File: config.mk
export PLATFORM = asap7
export DESIGN_NAME = rptr_empty_level
export DESIGN_NICKNAME = d
export VERILOG_FILES = /design/src/rtl/rptr_empty_level.sv
export SDC_FILE = /design/constraint.sdc
export NUM_CORES = 1
export LEC_CHECK = 0
export ABC_AREA = 0
export BUFFER_PORTS_ARGS = -buffer_cell BUFx2_ASAP7_75t_R
export CAP_MARGIN = 10
export CORE_UTILIZATION = 45
export CORNER = TC
export DETAILED_ROUTE_END_ITERATION = 16
export PLACE_DENSITY_LB_ADDON = 0.3
export SLEW_MARGIN = 20
export SYNTH_ARGS = -nofsm -noshare
export SYNTH_HDL_FRONTEND = slang
export SYNTH_SLANG_ARGS = --single-unit
File: constraint.sdc
# times in ps, capacitances in fF
create_clock -name rclk -period 600 [get_ports rclk]
set_clock_uncertainty 15 [all_clocks]
set_input_delay 60 -clock rclk [delete_from_list [all_inputs] [get_ports rclk]]
set_output_delay 60 -clock rclk [all_outputs]
set_load 1 [all_outputs]
File: src/rtl/rptr_empty_level.sv
// Read-side pointer/empty/level control for a dual-clock FIFO (read clock domain).
// Optional sticky underflow flag enabled by defining RPTR_UNDERFLOW_EN.
module rptr_empty_level #(
  parameter int unsigned ADDR_WIDTH  = 8,
  parameter int unsigned SYNC_STAGES = 2,
  parameter int unsigned AE_THRESH   = 1
) (
  input  logic                  rclk,
  input  logic                  rrst,
  input  logic                  rinc,
  input  logic [ADDR_WIDTH:0]   wptr_gray,
  output logic [ADDR_WIDTH-1:0] raddr,
  output logic [ADDR_WIDTH:0]   rptr,
  output logic                  rempty,
  output logic                  ralmost_empty,
  output logic [ADDR_WIDTH:0]   rlevel,
  output logic                  runderflow
);

  localparam int unsigned PW = ADDR_WIDTH + 1;
  localparam logic [PW-1:0] AE_LIMIT = PW'(AE_THRESH);

  logic [PW-1:0] sync_q [SYNC_STAGES];
  logic [PW-1:0] wq_gray;
  logic [PW-1:0] wq_bin;

  logic [PW-1:0] rbin_q, rbin_d;
  logic [PW-1:0] rptr_q, rptr_d;
  logic [PW-1:0] level_d, level_q;
  logic          rempty_q, rempty_d;
  logic          ralmost_q, ralmost_d;
  logic          rd_en;

  // Plain flop chain: nothing may sit between stages or metastability resolution suffers.
  always_ff @(posedge rclk or posedge rrst) begin
    if (rrst) begin
      for (int unsigned i = 0; i < SYNC_STAGES; i++) sync_q[i] <= '0;
    end else begin
      sync_q[0] <= wptr_gray;
      for (int unsigned i = 1; i < SYNC_STAGES; i++) sync_q[i] <= sync_q[i-1];
    end
  end

  assign wq_gray = sync_q[SYNC_STAGES-1];

  always_comb begin
    wq_bin = '0;
    for (int unsigned i = 0; i < PW; i++) wq_bin[i] = ^(wq_gray >> i);
  end

  always_comb begin
    rd_en     = rinc & ~rempty_q;
    rbin_d    = rbin_q + {{ADDR_WIDTH{1'b0}}, rd_en};
    rptr_d    = (rbin_d >> 1) ^ rbin_d;
    // Level uses the post-read pointer so a read and a pointer update fold together.
    level_d   = wq_bin - rbin_d;
    rempty_d  = (rptr_d == wq_gray);
    ralmost_d = (level_d <= AE_LIMIT);
  end

  always_ff @(posedge rclk or posedge rrst) begin
    if (rrst) begin
      rbin_q    <= '0;
      rptr_q    <= '0;
      level_q   <= '0;
      rempty_q  <= 1'b1;
      ralmost_q <= 1'b1;
    end else begin
      rbin_q    <= rbin_d;
      rptr_q    <= rptr_d;
      level_q   <= level_d;
      rempty_q  <= rempty_d;
      ralmost_q <= ralmost_d;
    end
  end

`ifdef RPTR_UNDERFLOW_EN
  logic underflow_q, underflow_d;

  assign underflow_d = underflow_q | (rinc & rempty_q);

  always_ff @(posedge rclk or posedge rrst) begin
    if (rrst) underflow_q <= 1'b0;
    else      underflow_q <= underflow_d;
  end

  assign runderflow = underflow_q;
`else
  assign runderflow = 1'b0;
`endif

  assign raddr         = rbin_q[ADDR_WIDTH-1:0];
  assign rptr          = rptr_q;
  assign rempty        = rempty_q;
  assign ralmost_empty = ralmost_q;
  assign rlevel        = level_q;

endmodule

After elaboration in Yosys (flattened, before gate mapping)
Index checks and enable logic that the tools add are counted.
{"block": "classes", "addsub": 2, "n_lt_le_gt_ge": 1, "n_eq_ne": 1, "bitwise_logic": 3, "n_reduce_logical": 9}
{"op": "parity 9 bit", "count": 9}
{"op": "adder 9 x 1 -> 9 bit", "count": 1}
{"op": "equality test 9 bit", "count": 1}
{"op": "<= comparator 9 x 1 -> 1 bit, second input constant", "count": 1}
{"op": "subtractor 9 bit", "count": 1}
{"op": "bitwise XOR 8 x 9 -> 9 bit", "count": 1}
{"op": "AND 1 bit", "count": 1}
{"op": "inverter 1 bit", "count": 1}
{"block": "totals", "register_bits": 47, "output_inout_bits": 29, "wordCells": 23}

Longest topological paths before layout
Gate-level depths: netlist of run 1.
{"block": "depth", "word_depth": 5, "mapped_depth": 15, "depth_no_buf": 14}

Worst setup path after synthesis of run 1
Ideal clock, no wire load.
{"block": "synth_path", "path_kind": "flip-flop to flip-flop", "startpoint": "register sync_q (netlist bit wq_gray[8])", "endpoint": "register ralmost_q (netlist: ralmost_empty)", "arrival_ps": 511.6, "required_ps": 563.0, "setup_slack_ps": 51.4, "path_stages_with_launch": 15, "n_path_buf": 0, "period_less_slack_ps": 548.6, "path_cell_list": "DFFASRHQNx1 > XNOR2x1 > XOR2x2 > XNOR2x1 > XNOR2x2 > XNOR2x2 > NAND2x1 > FAx1 > INVx1 > MAJx2 > AO21x1 > AO22x1 > AO21x1 > XOR2x2 > AND5x2"}
{"block": "synth_between", "elab_chain_cells": 3, "word_cells_on_any_way": 11, "classes_between": "add/sub: 1; order compare: 1; reduce/logical: 9"}
{"item": "from (decl)", "line": "23", "text": "logic [PW-1:0] sync_q [SYNC_STAGES];"}
{"item": "parity 9 bit", "line": "48", "text": "for (int unsigned i = 0; i < PW; i++) wq_bin[i] = ^(wq_gray >> i);"}
{"item": "subtractor 9 bit (*)", "line": "56", "text": "level_d = wq_bin - rbin_d;"}
{"item": "<= comparator 9 x 1 -> 1 bit (*)", "line": "58", "text": "ralmost_d = (level_d <= AE_LIMIT);"}
{"item": "via ralmost_d", "line": "31", "text": "logic ralmost_q, ralmost_d;"}
{"item": "to (signal assigned)", "line": "73", "text": "ralmost_q <= ralmost_d;"}
{"item": "to (decl)", "line": "31"}
The timed path passes the listed nets; every way through them passes the cells marked *.

Worst setup path in the final report of run 1
Ends and elaborated chain as after synthesis.

==> run metrics, run 1 <==
sequential fraction of the synthesis area 45.3%; required time worst endpoint 625 ps; area of the core approximately 80 µm²; Worst EP arrival 600 ps; Power per Cell Area between 10000 and 15000 nW/µm²; vias in the first global route 2330; Tcrit/Tclk final 95.8%; Initial Utilization 47.1%; Skew-Pair Late Insertion Delay 56 ps; Slowest cell on crit path DFFASRHQNx1; diode count 0; final worst slack 25.2 ps; # port buffers 39; Synth Warn # 1; # resized after CTS 0; total of max-cap violations 0; clk buf depth 2; Post-CTS Setup Bufs 0; Post-Synthesis Cells ~260; CTS tree built; synthesis-to-layout area growth 22.1%; GRT Util Overall 6.12%; WL final 586 µm; sinks on the clock net 46; slowest stage delay, CP 82 ps; CP Capture Type flop; Mapped Avg Cell Area 0.149 µm²; final instance area about 47 µm²; CTS Root Cell BUFx2; Via density 5.55; CP Class reg -> reg; Pre-Repair DR Iteration Count 3; Mapped Area 38.5 µm²; WL per Instance approximately 1.4 µm; Slew HR 37.1%; Vias roughly 2400; share of cells above drive strength 1 38.9%; sequential cell fraction of total power 26.3%; placed inst area 45.0 µm²; GRT overflow 0; Setup Viol. Count Final 0; Worst setup SP type flop; drc violations 0; Reg clk slew, reported paths 42 ps; fmax approximately 1700 MHz; Setup TNS 0 ps; status complete, no violations; RSZ-0062 raised after global routing false; Comb pwr share between 60 and 70%; pin count of the biggest net entering global routing 47; Top delay family on crit path XOR/XNOR gates; Placement Setup Slack approximately 31 ps; die height 11.3 µm; internal power 0.334 mW; Leak 28.6 nW; Worst Path Max Fanout 7; ANT nets after route 0; Tmin final 575 ps; Yosys cell types 37; Detailed Place HPWL approximately 470 µm; Final Hold Fails 0; first-pass GRT wire length around 1000 µm; max-slew violation count 0; Die W between 10 and 15 µm; Core Rows 33; Hold Path Class in -> reg; flops & latches, synth between 40 and 50; Psw 0.213 mW; worst path buffer plus inverter count 1; Max H-tree Level 2; total power 0.548 mW; Max VDD drop 2.74 mV; I/O pin count 41; Least-Margin Pin Slew 201 ps; CTS buffer count 5; Sw Ratio 39.0%; die area 127 µm²; worst path cell trace XNOR2x1 -> XOR2x2 -> XNOR2x1 -> XNOR2x2 -> XNOR2x2 -> NAND2x1 -> FAx1 -> INVx1 -> MAJx2 -> AO21x1 -> AO22x1 -> AO21x1 -> XOR2x2 -> AND5x2; Clock power frac 8.6%; Final Wtd Congestion 0.543; # hold bufs at CTS 18; NumNets Final 377; violation count after the first detailed-route iteration 41
area by class of cell:
type / count / area (µm²)
tap: 66 / 1.92
fill: 477 / 34.8
tie: 47 / 2.06
inverter: 58 / 2.60
clock inverter: 1 / 0.102
clock buffer: 7 / 0.642
timing repair buffer: 58 / 4.24
multi-input combinational: 148 / 18.0
sequential: 46 / 17.4
sequential cells by signal (all words and copies together) (netlist names):
| register | count |
|---|---|
| rlevel | 9 |
| rbin_q | 9 |
| rptr | 8 |
| sync_q | 9 |
| rempty | 1 |
| wq_gray | 9 |
| ralmost_empty | 1 |
cells in the final DEF (no fill, tap or decap), types with 2 or more instances in the layout:
cell type,count
OR2x2,3
AO32x1,2
AND4x1,3
AND2x2,12
NAND2x1,10
OR3x1,12
DFFASRHQNx1,46
NOR2x1,9
AO221x1,2
OA21x2,5
TIEHIx1,46
INVx1,54
AND5x1,2
AO21x1,11
XNOR2x1,3
INVx2,4
OR4x1,3
OAI21x1,7
AND3x1,7
XOR2x2,11
AO211x2,2
BUFx2,63
XNOR2x2,33
cells by family after synthesis:
family	synth area share (%)
buf+inv	7.69
simple gates	16.1
xor+xnor	19.7
compound gates	10.1
other cells	0.227
flops	45.3
fa+ha+maj	0.871
power by group through the flow:
stage	Clock, mW	Sequential, mW	Combinational (mW)
detailed placement	0	0.147	0.356
global placement	0	0.147	0.353
CTS	0.0484	0.144	0.358
global route	0.0508	0.146	0.374
floorplan	0	0.145	0.302
finish	0.0473	0.144	0.356
tightest hold or removal path, cell delays in order:
cell,delay (ps)
BUFx2,15
BUFx2,17
BUFx2,17
stage by stage:
stage               hold slack (ps)  util [%]  instances
finish                         14.6      57.5        431
global route                   9.92      57.5        431
CTS                            13.5      57.5        431
detailed placement             32.0      55.0        405
global placement               31.7      55.0        405
floorplan                      31.6         -        303
metal layers:
metal / GRT usage (%) / vias up / wire length (µm)
M7: 0 / - / 0
M6: 0 / 0 / 0
M5: 1.81 / 0 / 17
M4: 2.74 / 22 / 48
M3: 12.6 / 95 / 296
M2: 12.7 / 1312 / 223
M1: - / 961 / -
final timing paths:
path	start	cells after the start	slack, ps	endpoint
setup / recovery	wq_gray[8]	14	25	ralmost_empty
hold / removal	wptr_gray[6]	3	15	sync_q[15]
setup reg to reg	wq_gray[8]	14	25	ralmost_empty
hold reg to reg	sync_q[9]	1	25	wq_gray[0]
max in group asynchronous	rrst	2	457	ralmost_empty
min in group asynchronous	rrst	2	30	sync_q[11]
synthesized netlist by cell type, drive strengths merged:
master | instances | share of area (%)
AND2 | 12 | 2.7
AND3 | 7 | 1.6
AND4 | 3 | 0.80
AND5 | 3 | 1.4
AO21 | 12 | 2.8
AO211 | 2 | 1.2
AO22 | 1 | 0.34
AO221 | 3 | 1.2
AO32 | 2 | 0.61
AOI21 | 1 | 0.30
BUF | 4 | 0.98
DFFASRHQN | 46 | 45
FA | 1 | 0.53
INV | 58 | 6.7
MAJ | 1 | 0.34
NAND2 | 10 | 2.3
NAND3 | 1 | 0.42
NOR2 | 10 | 2.4
OA21 | 5 | 1.3
OA211 | 1 | 0.30
OAI21 | 7 | 2.1
OR2 | 3 | 0.68
OR3 | 12 | 2.7
OR4 | 3 | 0.80
OR5 | 1 | 0.30
TIEHI | 1 | 0.11
TIELO | 1 | 0.11
XNOR2 | 36 | 15
XOR2 | 11 | 4.6
(Power assumes the default switching activity.)
==> run 2, diff against run 1 <==
CORE_UTILIZATION = 35   (was 45)
RECOVER_POWER = 25   (was not set)
==> run metrics, run 2 (synthesized netlist as in run 1, its figures left out) <==
M4 routed WL 48 µm (unchanged); Via density 5.23 (was 5.55); Reg2Reg Setup Slack 41 ps (was 25 ps); vias in the first global route 2254 (was 2330); Max H-tree Level 2 (unchanged); area of the core 107 µm² (was 81.8 µm²); first-pass GRT wire length 1010 µm (was 996 µm); Hold Path Class in -> reg (unchanged); GRT Util Overall 5.02% (was 6.12%); Die W 12.5 µm (was 11.3 µm); first element of the critical path wq_gray[6] (was wq_gray[8]); Vias 2312 (was 2390); sequential cell fraction of total power 26.7% (was 26.3%); violation count after the first detailed-route iteration 58 (was 41); diode count 0 (unchanged); Placement Setup Slack 46.1 ps (was 31.0 ps); min-delay src wptr_gray[1] (was wptr_gray[6]); Post-CTS Setup Bufs 0 (unchanged); ANT nets after route 0 (unchanged); WL final 589 µm (was 586 µm); Worst Hold Path EP sync_q[10] (was sync_q[15]); Tcrit/Tclk final 93.1% (was 95.8%); Skew-Pair Late Insertion Delay 56 ps (about the same); Comb pwr share 66.1% (was 65.1%); commonest non-fill, non-tap cells in the layout 62 x BUFx2, 55 x INVx1, 46 x DFFASRHQNx1, 46 x TIEHIx1, 33 x XNOR2x2 (was 63 x BUFx2, 54 x INVx1, 46 x DFFASRHQNx1, 46 x TIEHIx1, 33 x XNOR2x2); Setup Viol. Count Final 0 (unchanged); I/O pin count 41 (unchanged); M3 WL 284 µm (was 296 µm); clk buf depth 2 (unchanged); reg-to-reg endpoint ralmost_empty (unchanged); WL per Instance 1.33 µm (was 1.36 µm); final worst slack 41.4 ps (was 25.2 ps); Tmin final 559 ps (was 575 ps); commonest non-fill, non-tap cell in the layout BUFx2 (unchanged); CP Class reg -> reg (unchanged); # resized after CTS 0 (unchanged); Hold Path Depth 3 (unchanged); Final Wtd Congestion 0.524 (was 0.543); final instance area 47.3 µm² (was 47.0 µm²); Clock power frac 7.2% (was 8.6%); Sw Ratio 39.3% (was 39.0%); WL M2 231 µm (was 223 µm); Pre-Repair DR Iteration Count 4 (was 3); # port buffers 39 (unchanged); Reg clk slew, reported paths 42 ps (about the same); CTS Root Cell BUFx2 (unchanged); die height 12.5 µm (was 11.3 µm); max-slew violation count 0 (unchanged); Psw 0.212 mW (was 0.213 mW); fmax 1790 MHz (was 1740 MHz); synthesis-to-layout area growth 22.8% (was 22.1%); Max VDD drop 2.92 mV (was 2.74 mV); Final Hold Fails 0 (unchanged); Worst setup SP type flop (unchanged); Power per Cell Area 11400 nW/µm² (was 11600 nW/µm²); Detailed Place HPWL 487 µm (was 468 µm); NumNets Final 379 (was 377); share of cells above drive strength 1 38.8% (was 38.9%); Least-Margin Pin Slew 212 ps (was 201 ps); placed inst area 45.4 µm² (was 45.0 µm²); RSZ-0062 raised after global routing false (unchanged); CTS buffer count 5 (unchanged); Slew HR 33.6% (was 37.1%); GRT overflow 0 (unchanged); status complete, no violations (unchanged); Worst EP arrival 583 ps (was 600 ps); R2R cell count 14 (unchanged); required time worst endpoint 624 ps (was 625 ps); Core Rows 38 (was 33); total of max-cap violations 0 (unchanged); Setup TNS 0 ps (unchanged); top sig layer M5 (unchanged); die area 156 µm² (was 127 µm²); internal power 0.327 mW (was 0.334 mW); Leak 28.4 nW (was 28.6 nW); pin count of the biggest net entering global routing 25 (was 47); drc violations 0 (unchanged); CP Capture Type flop (unchanged); CTS tree built (unchanged); # hold bufs at CTS 18 (unchanged); FF-to-FF Start wq_gray[6] (was wq_gray[8]); Initial Utilization 36.0% (was 47.1%); Worst Path Max Fanout 6 (was 7); sinks on the clock net 46 (unchanged)
-- run 2: cell count changes in the layout (fill, tap and decap cells not counted), sizes merged --
| cell | delta |
|---|---|
| INV | +1 |
-- run 2: area by class of cell --
cell class,count,area (µm²)
Sequential cell,46,17.4
Fill cell,556,59.7
Tap cell,76,2.22
Inverter,58,2.58
Clock buffer,5,0.365
Tie cell,47,2.06
Clock inverter,2,0.175
Multi-Input combinational cell,148,18.0
Timing Repair Buffer,60,4.42
-- run 2: worst max path at each step --
stage	slack, ps	cells after the start	end
finish	41	14	ralmost_empty
global route	24	14	ralmost_empty
CTS	39	14	ralmost_empty
detailed placement	46	14	ralmost_empty
global placement	51	14	ralmost_empty
floorplan	51	14	ralmost_empty
-- run 2: critical path, stage by stage, from the launching register on --
cell	delay, ps
DFFASRHQNx1	76
XNOR2x2	43
XOR2x2	47
XNOR2x1	35
XNOR2x2	46
XNOR2x2	31
NAND2x1	11
FAx1	21
INVx1	18
MAJx2	36
AO21x1	31
AO22x1	31
AO21x1	25
XOR2x2	35
AND5x2	40
-- run 2: routing by layer --
layer,vias up,track usage [%]
M4,22,1.96
M2,1237,10.9
M1,965,-
M5,0,1.95
M7,-,0
M3,88,9.87
M6,0,0
-- run 2: power groups by stage --
stage	Sequential [mW]	Clock (mW)	Combinational (mW)
finish	0.144	0.0389	0.356
global route	0.146	0.0427	0.377
CTS	0.144	0.0406	0.360
detailed placement	0.147	0	0.357
global placement	0.147	0	0.355
floorplan	0.145	0	0.302
-- run 2: per-stage QoR --
step	hold WS (ps)	util, %	total power, mW	instances
final	14.4	44.2	0.538	442
after detailed placement	32.1	42.5	0.504	417
after global placement	31.7	42.5	0.502	417
after CTS	3.32	44.2	0.544	442
after floorplan	31.6	-	0.448	303
after global routing	10.0	44.2	0.565	442
